### src/rtl/uart_transmit_if.sv
// Byte-push handshake and serial line status between the control logic and uart_transmit.
interface uart_transmit_if;
    logic [7:0] txdata;
    logic       txvalid;
    logic       txready;
    logic       tx;
    logic       txbusy;

    // Producer side: offers bytes and observes the line.
    modport master (
        output txdata,
        output txvalid,
        input  txready,
        input  tx,
        input  txbusy
    );

    // Transmitter side.
    modport slave (
        input  txdata,
        input  txvalid,
        output txready,
        output tx,
        output txbusy
    );
endinterface

### src/rtl/uart_transmit.sv
// UART transmitter: byte FIFO feeding an 8N1 serialiser with a fixed clocks-per-bit timer.
// Optional feature macro: UART_TX_PARITY_EN inserts a parity bit after data bit 7
// (even parity unless PARITY_ODD is 1). Without it, PARITY_ODD has no effect.
module uart_transmit #(
    parameter int unsigned CLOCKS_PER_BIT = 5208,
    parameter int unsigned FIFO_DEPTH     = 4,
    parameter int unsigned STOP_BITS      = 1,
    parameter int unsigned PARITY_ODD     = 0
) (
    input  logic           clock,
    input  logic           reset,
    uart_transmit_if.slave bus
);
    localparam int unsigned CNT_W = $clog2(CLOCKS_PER_BIT);
    localparam int unsigned PTR_W = $clog2(FIFO_DEPTH);
    localparam logic [CNT_W-1:0] CNT_LOAD = CNT_W'(CLOCKS_PER_BIT - 1);

`ifdef UART_TX_PARITY_EN
    typedef enum logic [2:0] {IDLE, START, DATA, PARITY, STOP} state_t;
`else
    typedef enum logic [1:0] {IDLE, START, DATA, STOP} state_t;
`endif

    logic [7:0]       fifo_mem [FIFO_DEPTH];
    logic [PTR_W-1:0] wr_ptr;
    logic [PTR_W-1:0] rd_ptr;
    logic [PTR_W:0]   fifo_count;
    logic             fifo_full_c;
    logic             fifo_nonempty_c;
    logic [7:0]       fifo_head_c;
    logic             push_c;
    logic             pop_c;
    logic             bit_done_c;
    logic             last_stop_c;

    state_t           state;
    logic [CNT_W-1:0] clk_cnt;
    logic [2:0]       bit_idx;
    logic [7:0]       shreg;
    logic             tx_q;
`ifdef UART_TX_PARITY_EN
    logic             parity_q;
`else
    logic             unused_parity_odd;
    assign unused_parity_odd = 1'(PARITY_ODD);
`endif

    // Handshake and status derived from registered state; a same-cycle pop never frees space.
    assign fifo_full_c     = (fifo_count == (PTR_W + 1)'(FIFO_DEPTH));
    assign fifo_nonempty_c = (fifo_count != '0);
    assign fifo_head_c     = fifo_mem[rd_ptr];
    assign push_c          = bus.txvalid & ~fifo_full_c;
    assign bit_done_c      = (clk_cnt == '0);
    assign last_stop_c     = (bit_idx == 3'(STOP_BITS - 1));

    assign bus.txready = ~fifo_full_c;
    assign bus.tx      = tx_q;
    assign bus.txbusy  = (state != IDLE) | fifo_nonempty_c;

    // Pop when idle, or on the final stop-bit cycle so frames run back to back.
    always_comb begin
        pop_c = 1'b0;
        case (state)
            IDLE:    pop_c = fifo_nonempty_c;
            STOP:    pop_c = bit_done_c & last_stop_c & fifo_nonempty_c;
            default: pop_c = 1'b0;
        endcase
    end

    // FIFO storage; the byte is captured only at the push edge.
    always_ff @(posedge clock) begin
        if (push_c) begin
            fifo_mem[wr_ptr] <= bus.txdata;
        end
    end

    // FIFO pointers and occupancy; pointers wrap naturally at the power-of-two depth.
    always_ff @(posedge clock or posedge reset) begin
        if (reset) begin
            wr_ptr     <= '0;
            rd_ptr     <= '0;
            fifo_count <= '0;
        end else begin
            if (push_c) begin
                wr_ptr <= wr_ptr + PTR_W'(1);
            end
            if (pop_c) begin
                rd_ptr <= rd_ptr + PTR_W'(1);
            end
            case ({push_c, pop_c})
                2'b10:   fifo_count <= fifo_count + (PTR_W + 1)'(1);
                2'b01:   fifo_count <= fifo_count - (PTR_W + 1)'(1);
                default: fifo_count <= fifo_count;
            endcase
        end
    end

    // Frame sequencer: start, data LSB first, optional parity, stop bit(s).
    always_ff @(posedge clock or posedge reset) begin
        if (reset) begin
            state    <= IDLE;
            tx_q     <= 1'b1;
            clk_cnt  <= '0;
            bit_idx  <= '0;
            shreg    <= '0;
`ifdef UART_TX_PARITY_EN
            parity_q <= 1'b0;
`endif
        end else begin
            case (state)
                IDLE: begin
                    tx_q <= 1'b1;
                    if (pop_c) begin
                        shreg    <= fifo_head_c;
`ifdef UART_TX_PARITY_EN
                        parity_q <= (^fifo_head_c) ^ 1'(PARITY_ODD);
`endif
                        tx_q     <= 1'b0;
                        clk_cnt  <= CNT_LOAD;
                        state    <= START;
                    end
                end
                START: begin
                    if (bit_done_c) begin
                        tx_q    <= shreg[0];
                        bit_idx <= '0;
                        clk_cnt <= CNT_LOAD;
                        state   <= DATA;
                    end else begin
                        clk_cnt <= clk_cnt - CNT_W'(1);
                    end
                end
                DATA: begin
                    if (bit_done_c) begin
                        clk_cnt <= CNT_LOAD;
                        if (bit_idx == 3'd7) begin
                            bit_idx <= '0;
`ifdef UART_TX_PARITY_EN
                            tx_q    <= parity_q;
                            state   <= PARITY;
`else
                            tx_q    <= 1'b1;
                            state   <= STOP;
`endif
                        end else begin
                            bit_idx <= bit_idx + 3'd1;
                            shreg   <= shreg >> 1;
                            tx_q    <= shreg[1];
                        end
                    end else begin
                        clk_cnt <= clk_cnt - CNT_W'(1);
                    end
                end
`ifdef UART_TX_PARITY_EN
                PARITY: begin
                    if (bit_done_c) begin
                        tx_q    <= 1'b1;
                        bit_idx <= '0;
                        clk_cnt <= CNT_LOAD;
                        state   <= STOP;
                    end else begin
                        clk_cnt <= clk_cnt - CNT_W'(1);
                    end
                end
`endif
                STOP: begin
                    if (bit_done_c) begin
                        clk_cnt <= CNT_LOAD;
                        if (last_stop_c) begin
                            bit_idx <= '0;
                            if (pop_c) begin
                                shreg    <= fifo_head_c;
`ifdef UART_TX_PARITY_EN
                                parity_q <= (^fifo_head_c) ^ 1'(PARITY_ODD);
`endif
                                tx_q     <= 1'b0;
                                state    <= START;
                            end else begin
                                tx_q  <= 1'b1;
                                state <= IDLE;
                            end
                        end else begin
                            bit_idx <= bit_idx + 3'd1;
                        end
                    end else begin
                        clk_cnt <= clk_cnt - CNT_W'(1);
                    end
                end
                default: begin
                    tx_q  <= 1'b1;
                    state <= IDLE;
                end
            endcase
        end
    end
endmodule

### src/flat_wrapper.sv
// flat-port wrapper written by rule: the top's interface ports become plain ports
module uart_transmit_flat 
#(
    parameter int unsigned CLOCKS_PER_BIT = 5208,
    parameter int unsigned FIFO_DEPTH     = 4,
    parameter int unsigned STOP_BITS      = 1,
    parameter int unsigned PARITY_ODD     = 0
)
  (clock, reset, bus_txdata, bus_txvalid, bus_txready, bus_tx, bus_txbusy);
  uart_transmit_if bus_i ();
  input  logic clock;
  input  logic reset;
  input wire logic [$bits(bus_i.txdata)-1:0] bus_txdata;
  input wire logic [$bits(bus_i.txvalid)-1:0] bus_txvalid;
  output wire logic [$bits(bus_i.txready)-1:0] bus_txready;
  output wire logic [$bits(bus_i.tx)-1:0] bus_tx;
  output wire logic [$bits(bus_i.txbusy)-1:0] bus_txbusy;
  assign bus_i.txdata = bus_txdata;
  assign bus_i.txvalid = bus_txvalid;
  assign bus_txready = bus_i.txready;
  assign bus_tx = bus_i.tx;
  assign bus_txbusy = bus_i.txbusy;
  uart_transmit #(.CLOCKS_PER_BIT(CLOCKS_PER_BIT), .FIFO_DEPTH(FIFO_DEPTH), .STOP_BITS(STOP_BITS), .PARITY_ODD(PARITY_ODD)) u_core (.clock(clock), .reset(reset), .bus(bus_i));
endmodule
### config.mk
export PLATFORM = asap7
export DESIGN_NAME = uart_transmit_flat
export DESIGN_NICKNAME = d
export VERILOG_FILES = /design/src/rtl/uart_transmit_if.sv /design/src/rtl/uart_transmit.sv /design/src/flat_wrapper.sv
export SDC_FILE = /design/constraint.sdc
export NUM_CORES = 1
export LEC_CHECK = 0
export BUFFER_PORTS_ARGS = -buffer_cell BUFx4_ASAP7_75t_R
export CAP_MARGIN = 20
export CORE_MARGIN = 1
export CORE_UTILIZATION = 62
export CORNER = WC
export DETAILED_ROUTE_END_ITERATION = 12
export GPL_ROUTABILITY_DRIVEN = 1
export MAX_ROUTING_LAYER = M5
export PLACE_DENSITY = 0.82
export SYNTH_ARGS = -nofsm -noshare
export SYNTH_HDL_FRONTEND = slang
export SYNTH_SLANG_ARGS = --single-unit
### constraint.sdc
# times in ps, capacitances in fF
create_clock -name clock -period 435 [get_ports clock]
set_input_delay 87 -clock clock [delete_from_list [all_inputs] [get_ports clock]]
set_output_delay 87 -clock clock [all_outputs]
set_load 10 [all_outputs]
Word-level counts from Yosys, hierarchy flattened --
Memory sizes are Yosys's and may differ from the RTL's. Cells that the tools add are included.
Cells by class: add/subtract/negate cells 6, eq/ne operators 14, multiplexer cells 34, bitwise operators 5, reduce and logical (&&, ||, !) cells 13
Operators by type and width (count):
- 8-bit 2-to-1 mux | 5
- 13-bit 2-to-1 mux | 2
- 13-bit case mux with 2 select lines | 1
- 8-bit case mux with 3 select lines | 1
- 3-bit 2-to-1 mux | 5
- 13-bit zero test | 1
- 13-bit by 1-bit subtractor with 13-bit output (second input constant) | 1
- 2-bit 2-to-1 mux | 6
- 2-bit by 1-bit != test with 1-bit output (second input constant) | 6
- 1-bit 2-to-1 mux | 9
- 3-bit case mux with 3 select lines | 1
- 3-bit nonzero test | 3
- 2-bit case mux with 4 select lines | 1
- 4-bit AND reduction | 2
- 3-bit by 1-bit adder with 3-bit output (second input constant) | 2
- 2-bit == test (second input constant) | 3
- 3-bit == test (second input constant) | 2
- 3-bit case mux with 2 select lines | 1
- 6-bit AND reduction | 1
- 5-bit AND reduction | 1
- 2-bit by 1-bit adder with 2-bit output (second input constant) | 2
- 2-bit by 1-bit == test with 1-bit output (second input constant) | 2
- 1-bit case mux with 4 select lines | 1
- 2-bit nonzero test | 2
- other kinds (9) | 11
Storage, ports and cells: flip-flop bits (word level) 34, memory bits (writable) 32, input port bits 11, output and inout port bits 3, word-level logic and storage cells 81, memories 1
Memory list:
- u_core.fifo_mem | words 4, width 8, rd ports 1, clocked after memory_dff 0, write ports 1, line uart_transmit.sv:24 | logic [7:0] fifo_mem [FIFO_DEPTH];

Logic depth before layout (Yosys ltp) --
Gate-level depths: netlist of the first run.
depth in word-level cells 8, mapped depth 8, gate-level depth less buffers 6

Worst setup path before layout of the first run --
Ideal clock, no wire load.
path kind reg2reg, from register u_core.fifo_count[1], to register u_core.shreg[0], setup time 38.5 ps, arrival time 371.0 ps, path slack 25.5 ps, stages on the path, launching flop included 7, path through DFFASRHQNx1 -> AND3x1 -> OR4x1 -> AO21x1 -> BUFx3 -> AO221x1 -> OAI21x1
On the way: cells in the longest elaborated chain, start to end 7
RTL lines:
- from (decl) | line uart_transmit.sv:27 | logic [PTR_W:0] fifo_count;
- from (signal assigned) | line uart_transmit.sv:91 | 2'b10: fifo_count <= fifo_count + (PTR_W + 1)'(1);
- from (signal assigned) | line uart_transmit.sv:92 | 2'b01: fifo_count <= fifo_count - (PTR_W + 1)'(1);
- from (signal assigned) | line uart_transmit.sv:93 | default: fifo_count <= fifo_count;
- 3-bit nonzero test * | line uart_transmit.sv:50 | assign fifo_nonempty_c = (fifo_count != '0);
- 1-bit AND | line uart_transmit.sv:65 | STOP: pop_c = bit_done_c & last_stop_c & fifo_nonempty_c;
- 1-bit case mux with 2 select lines * | line uart_transmit.sv:63 | case (state)
- 8-bit 2-to-1 mux *
- 8-bit 2-to-1 mux (2 in series)
- 8-bit case mux with 3 select lines *
- to (signal assigned) | line uart_transmit.sv:114 | shreg <= fifo_head_c;
- to (signal assigned) | line uart_transmit.sv:147 | shreg <= shreg >> 1;
- to (signal assigned) | line uart_transmit.sv:172 | shreg <= fifo_head_c;
- to (decl) | line uart_transmit.sv:39 | logic [7:0] shreg;
Mark *: on every way between the ends. The rest lies on a longest branch, timed or not. The select of a mux whose other input is x is not followed. A chain may end at the register's enable or synchronous reset.

Worst setup path in the final report of the first run --
from register u_core.fifo_count[0], to output bus_txbusy
On the way: cells in the longest elaborated chain, start to end 2
RTL lines:
- 3-bit nonzero test | line uart_transmit.sv:50
- 1-bit OR | line uart_transmit.sv:58 | assign bus.txbusy = (state != IDLE) | fifo_nonempty_c;
- to (decl) | line flat_wrapper.sv:17 | output wire logic [$bits(bus_i.txbusy)-1:0] bus_txbusy;
Every way passes these cells.

==> results of run 1 <==
[placed cells by master, fill, tap and decap left out, types with 7 or more instances in the layout]
master       instances
DFFHQNx1            32
AOI211x1             7
NAND2x1             14
AND3x1              24
TIEHIx1             34
OA21x2              13
OA211x2              8
AO21x1              47
NOR2x1              29
INVx1               28
XNOR2x2              9
OR2x2               10
BUFx4               11
AND2x2              11
BUFx3                7
DFFASRHQNx1         34
BUFx2               35
OR3x1                7
AOI21x1             13
OAI21x1             15
[through the flow]
step	area [sq um]	setup WS, ps
floorplan	52.5	25.5
global placement	55.6	31.6
detailed placement	55.6	20.7
CTS	58.0	-0.570
global route	58.2	-10.3
finish	58.2	8.10
[worst max-delay path by stage]
stage	start	end	slack (ps)	cells after the start
5_1_grt	u_core.fifo_count[0]	bus_txbusy	-10	4
6_report	u_core.fifo_count[0]	bus_txbusy	8	4
2_1_floorplan	u_core.fifo_count[1]	u_core.shreg[0]	26	6
3_3_place_gp	u_core.clk_cnt[4]	u_core.shreg[0]	32	5
4_1_cts	u_core.fifo_count[0]	bus_txbusy	-0.6	4
3_5_place_dp	u_core.clk_cnt[4]	u_core.shreg[5]	21	5
[registers in the layout (all words and copies together), names as in the netlist]
register,cells
u_core.wr_ptr,2
u_core.fifo_count,3
u_core.shreg,8
u_core.rd_ptr,2
u_core.clk_cnt,13
u_core.bus.tx,1
u_core.state,2
u_core.bit_idx,3
u_core.fifo_mem,32
[metal layers]
metal / vias to the layer above / global-route usage, % / share of wire (%)
M3: 134 / 18.7 / 52
M1: 1323 / - / -
M7: - / - / 0
M5: 0 / 2.12 / 1.7
M4: 20 / 2.56 / 6.2
M2: 1823 / 20.2 / 40
M6: 0 / - / 0
[worst reg2reg max path, delay by kind of cell, from the launching register on]
| kind | cells | stage delay (ps) |
|---|---|---|
| buf+inv | 1 | 31 |
| compound gates | 3 | 137 |
| simple gates | 2 | 115 |
| flops | 1 | 108 |
[cells by family after synthesis]
logic type / after synthesis / share of synthesized area [%]
buffers and inverters: 52 / 7.05
AO/OA/AOI/OAI: 111 / 23.2
other: 1 / 0.0857
flip-flops: 66 / 43.5
AND/OR/NAND/NOR: 117 / 22.6
XOR/XNOR: 11 / 3.51
[power breakdown]
part           internal [uW]  switching, uW  total, uW  leakage [uW]
logic                   96.5           79.1        176         0.463
clock network           40.9           56.8       97.8        0.0274
registers                197           26.4        223         0.182
total                    334            162        497         0.673
[layout make-up]
type,instances,area [sq um],share of cell area [%]
sequential,66,22.2,38.2
timing repair buffer,46,4.04,6.94
clock inverter,6,0.758,1.30
inverter,30,1.40,2.40
tie,34,1.49,2.56
tap,66,1.92,3.31
clock buffer,10,1.09,1.88
multi-input combinational,239,25.3,43.4
[repair_timing]
item	4_1_cts	5_1_grt
pin swaps	1	3
setup buffers	5	1
endpoints found under the setup margin	2	10
resized for setup	8	3
==> parameters.txt, run 1 <==
Parameter                              Value

Outcome
  Status ... finished clean

CTS
  Master cell of the clock root buffer ... BUFx2
  Total number of clock tree sinks ... 66
  Clock Latency Late Sink ... around 100 ps
  H-tree levels ... 3
  Clock tree from TritonCTS ... done
  TritonCTS Buffers ... 9
  Hold buffers post-CTS ... 0
  Longest Clk Path Bufs ... 2
  Post-CTS clock slew at the launch and capture registers of the worst setup and hold paths ... about 57 ps

Placed design
  Final GP Congestion ... 0.601
  Placed cell count ... 475
  Quantity of I/O buffers inserted on ports ... 13
  Final HPWL from detailed placement ... ~600 um

Worst setup path
  Total buffers and inverters traversed by the critical path ... 2
  Critical R2R Capture ... u_core.shreg[0]
  Crit path kind ... reg -> out
  Type of element launching the critical path ... register
  Worst setup EP type ... output pin
  R2r worst-path depth ... 6
  Crit path cell chain ... AND3x2, AND2x4, INVx6, BUFx12f
  Maximum fanout count along the critical path ... 9
  Cell family contributing the most delay on the critical path ... flip-flops
  Setup slack of the worst register-to-register path ... between 10 and 15 ps
  Required time worst endpoint ... between 300 and 400 ps
  Critical Path Slowest Stage Cell ... DFFASRHQNx1
  R2R Path Start ... u_core.fifo_count[0]
  Data arrival time of the critical path ... about 340 ps
  Critical Path Max Stage Delay ... between 100 and 150 ps

Run
  Max-Cap Viols ... 0

Routing
  Remaining DRCs ... 0
  Routed wl M3 ... 430 um
  Initial drt markers ... a little over 60
  Iteration count of the initial detailed-routing pass ... 4
  Final routed wire length divided by cell count ... roughly 1.7 um
  Vias post-DR ... about 3,300
  DRT antenna net count ... 0
  M2 Routed Length ... 327 um
  M4 layer wire length in the routed design ... ~51 um
  Vias per cell ... between 6 and 7
  Detailed-route wire length ... 823 um

Cells and area
  Post-route insts no fill ... ~500
  Layout-stage area growth over the synthesis result ... 14.0%
  Share of final-layout standard cells stronger than drive strength 1 ... a little under a third
  Utilization after layout ... just over 70%
  Antenna cells ... 0
  Number of nets in the layout ... 437
  FILL cells ... 406

STA
  Slew @ Worst Pin ... approximately 150 ps
  Final period demand of the worst path ... 427 ps
  Sum of negative setup slack ... 0 ps
  Tcrit/Tclk final ... 98.1%
  Max-slew headroom ... 51.7%
  Final setup violation count ... 0
  Count of final hold-check violations ... 0
  Worst hold-check slack ... about 13 ps
  Worst clock skew ... 12.2 ps
  Unrepaired setup endpoints after global routing ... yes
  Timing-limited maximum frequency ... roughly 2.3 GHz
  Final Max Tran Viols ... 0

Power
  Maximum vdd drop ... roughly 2.8 mV
  Ratio of total power to cell area ... between 8000 and 9000 mW/mm^2
  Total Power Consumption ... roughly 500 uW
  LEAKAGE ... about 0.67 uW

Synth
  Cell with the most instances after synthesis ... AO21x1
  Netlist Area Pre-Place ... roughly 50 sq um
  Commonest register cell after synthesis ... DFFASRHQNx1
  Area share of the largest cell type after synthesis ... 25.2%
  Ranking of synthesized cells by instance count ... 48 x AO21x1, 34 x DFFASRHQNx1, 32 x DFFHQNx1
  Biggest area consumer among synthesized cells ... DFFASRHQNx1
  Count of synthesis-stage warnings from yosys ... 1
  Main area contributors after synthesis ... DFFASRHQNx1 25%, DFFHQNx1 18%, AO21x1 8.2%
  Seq/Total Area, Yosys ... 43.5%
  Async SR Flop Fraction ... 51.5%
  Distinct cell type count after synthesis ... 38
  Register bit total from synthesis ... 66
  Post-Syn Instances ... ~360
  Average instance area after synthesis ... 0.143 sq um

Worst hold path
  Hold Crit Class ... in -> async

Floorplanning
  Ports placed on the boundary ... 14
  # rows ... 33
  Core Box Area ... roughly 80 sq um
  Die extent in y ... 11.1 um
  Effective utilization at floorplan ... 63.5%
  Die width ... 11.1 um
  Die area ... between 100 and 150 sq um

Global route
  Via count of the first global-routing pass ... between 3,000 and 4,000
  Pin count of the biggest net entering global routing ... 25
  Overall Global Routing Usage ... between 10% and 20%
  Wire length of the first global-routing pass ... 1430 um
  Global route overflow ... 0
Note: power is estimated with default switching activity, not from simulation.
==> inputs of run 2 (changes only) <==
- MAX_ROUTING_LAYER: M5 -> not set
==> run 2 against run 1 <==
  * Clock power rose by 36%
  * Sequential power barely moved
  * Clock skew fell by 1.5 ps
  * Total power rose by 7.3%
  * Critical endpoint is now bus_txready
  * Largest cell class unchanged
  * Largest power group unchanged
  * Highest routed layer unchanged
==> parameters.txt, run 2 (synthesis results as in run 1) <==
Parameter                              Value

Worst setup path
  Data arrival time of the critical path ... 332 ps
  R2r worst-path depth ... 6
  Critical Path Max Stage Delay ... between 100 and 150 ps
  Crit path kind ... reg -> out
  Critical Path Slowest Stage Cell ... DFFASRHQNx1
  Start point of the critical path ... u_core.fifo_count[0]
  R2R Path Start ... u_core.state[0]
  Required time worst endpoint ... 348 ps
  Maximum fanout count along the critical path ... 4
  Crit path cell chain ... BUFx3, NAND2x2, OR2x2, BUFx6f
  Type of element launching the critical path ... register
  Worst setup path end ... bus_txready
  Setup slack of the worst register-to-register path ... around 24 ps
  Critical R2R Capture ... u_core.shreg[0]
  Worst setup EP type ... output pin

Routing
  Remaining DRCs ... 0
  Vias per cell ... about 6.8
  DRT antenna net count ... 0
  Final routed wire length divided by cell count ... 1.67 um
  Detailed-route wire length ... around 830 um
  Vias post-DR ... 3,374
  Initial drt markers ... about 80
  Iteration count of the initial detailed-routing pass ... 4

Power
  Fraction of power consumed by the clock network ... 25.0%
  Maximum vdd drop ... approximately 2.6 mV
  Total Power Consumption ... 533 uW
  Combinational group share of total power ... between 30% and 40%
  Portion of total power attributed to sequential cells ... a little over two fifths
  LEAKAGE ... ~0.7 uW
  Ratio of total power to cell area ... around 9100 mW/mm^2
  Sw Share ... a little under a third
  Power dissipated by switching net loads ... about 160 uW
  Internal power consumption ... roughly 370 uW

CTS
  Master cell of the clock root buffer ... BUFx2
  Clock Latency Late Sink ... around 100 ps
  Hold buffers post-CTS ... 0
  Longest Clk Path Bufs ... 2
  Clock tree from TritonCTS ... done
  Post-CTS clock slew at the launch and capture registers of the worst setup and hold paths ... 54 ps
  Total number of clock tree sinks ... 66
  TritonCTS Buffers ... 9
  H-tree levels ... 3

Floorplanning
  Effective utilization at floorplan ... a little under two thirds
  Die width ... approximately 11 um
  Ports placed on the boundary ... 14
  # rows ... 33
  Core Box Area ... between 80 and 90 sq um
  Die area ... 123 sq um
  Die extent in y ... 11.1 um

Cells and area
  Most common cell after layout, fill and taps aside ... AO21x1
  Sequential cell area in the final layout ... 22.2 sq um
  Layout-stage area growth over the synthesis result ... 15.3%
  Design Area, Final ... around 59 sq um
  Number of nets in the layout ... approximately 440
  Most frequent cells in the layout ... 47 x AO21x1, 37 x BUFx2, 34 x DFFASRHQNx1, 34 x TIEHIx1, 32 x DFFHQNx1
  Area of combinational cells with multiple inputs ... about 25 sq um
  Largest registers ... u_core.fifo_mem x32, u_core.clk_cnt x13, u_core.shreg x8
  Share of final-layout standard cells stronger than drive strength 1 ... 30.7%
  FILL cells ... around 390
  Reg with most FFs ... u_core.fifo_mem
  Max reg flops ... 32
  Post-route insts no fill ... 499
  Antenna cells ... 0

Placed design
  Post-detailed-placement cell area ... 55.6 sq um
  Quantity of I/O buffers inserted on ports ... 13
  Final GP Congestion ... 0.570
  Final HPWL from detailed placement ... approximately 600 um
  Placed cell count ... ~480

Run
  Max-Cap Viols ... 0

STA
  Sum of negative setup slack ... 0 ps
  Count of final hold-check violations ... 0
  Worst clock skew ... between 10 and 15 ps
  Slew @ Worst Pin ... roughly 150 ps
  Timing-limited maximum frequency ... 2.39 GHz
  Final period demand of the worst path ... ~420 ps
  Final Max Tran Viols ... 0
  Max-slew headroom ... between 50% and 60%
  Tcrit/Tclk final ... roughly 96%
  Final setup violation count ... 0

Outcome
  Status ... finished clean

Global route
  Wire length of the first global-routing pass ... around 1400 um
  Global route overflow ... 0
  Via count of the first global-routing pass ... about 3,200
  Pin count of the biggest net entering global routing ... 25
  Overall Global Routing Usage ... about 9%

Worst hold path
  Hold Crit Class ... in -> async
-- run 2: final cells by class --
cell class / count / share of cell area, %
tap: 66 / 3.27
multi-input combinational: 239 / 42.9
sequential: 66 / 37.7
clock buffer: 14 / 3.74
clock inverter: 2 / 0.322
timing repair buffer: 48 / 7.11
tie: 34 / 2.53
inverter: 30 / 2.38
-- run 2: stage by stage --
| stage | hold slack (ps) | worst slack [ps] | util, % |
|---|---|---|---|
| after floorplan | 79.1 | 25.5 | - |
| after global placement | 83.2 | 31.5 | 69.2 |
| after detailed placement | 83.9 | 21.6 | 69.2 |
| after CTS | 13.9 | 0.768 | 72.6 |
| after global routing | 9.03 | -0.319 | 73.3 |
| final | 14.7 | 16.3 | 73.3 |
-- run 2: layer usage --
layer	track usage [%]	share of wire, %	wire length, um
M2	19.8	38	321
M3	18.8	52	434
M4	2.73	7.3	61
M5	2.46	1.9	16
M6	0	0	0
M7	0	0	0
-- run 2: worst min path at each step --
| stage | start | end | slack (ps) |
|---|---|---|---|
| final | reset | u_core.clk_cnt[7] | 15 |
| after detailed placement | u_core.shreg[0] | u_core.shreg[0] | 84 |
| after global routing | reset | u_core.clk_cnt[5] | 9 |
| after floorplan | u_core.shreg[0] | u_core.shreg[0] | 79 |
| after CTS | reset | u_core.clk_cnt[7] | 14 |
| after global placement | u_core.shreg[0] | u_core.shreg[0] | 83 |
-- run 2: power by group through the flow --
stage                     Clock [uW]  Combinational, uW  Sequential, uW
after floorplan                    0                151             229
after detailed placement           0                168             229
after global routing             139                186             226
final                            133                177             223
after CTS                        134                171             224
after global placement             0                167             228
-- run 2: critical path, delay by kind of cell, from the launching register on --
kind,cells,cell delay [ps]
and+or+nand+nor,2,54
DFF,1,104
buffers and inverters,2,76
-- run 2: what timing repair did --
action | 4_1_cts | 5_1_grt
pin swaps | 1 | 1
gates resized for setup | 8 | 3
setup buffers | 2 | 6
endpoints found under the setup margin | 2 | 10
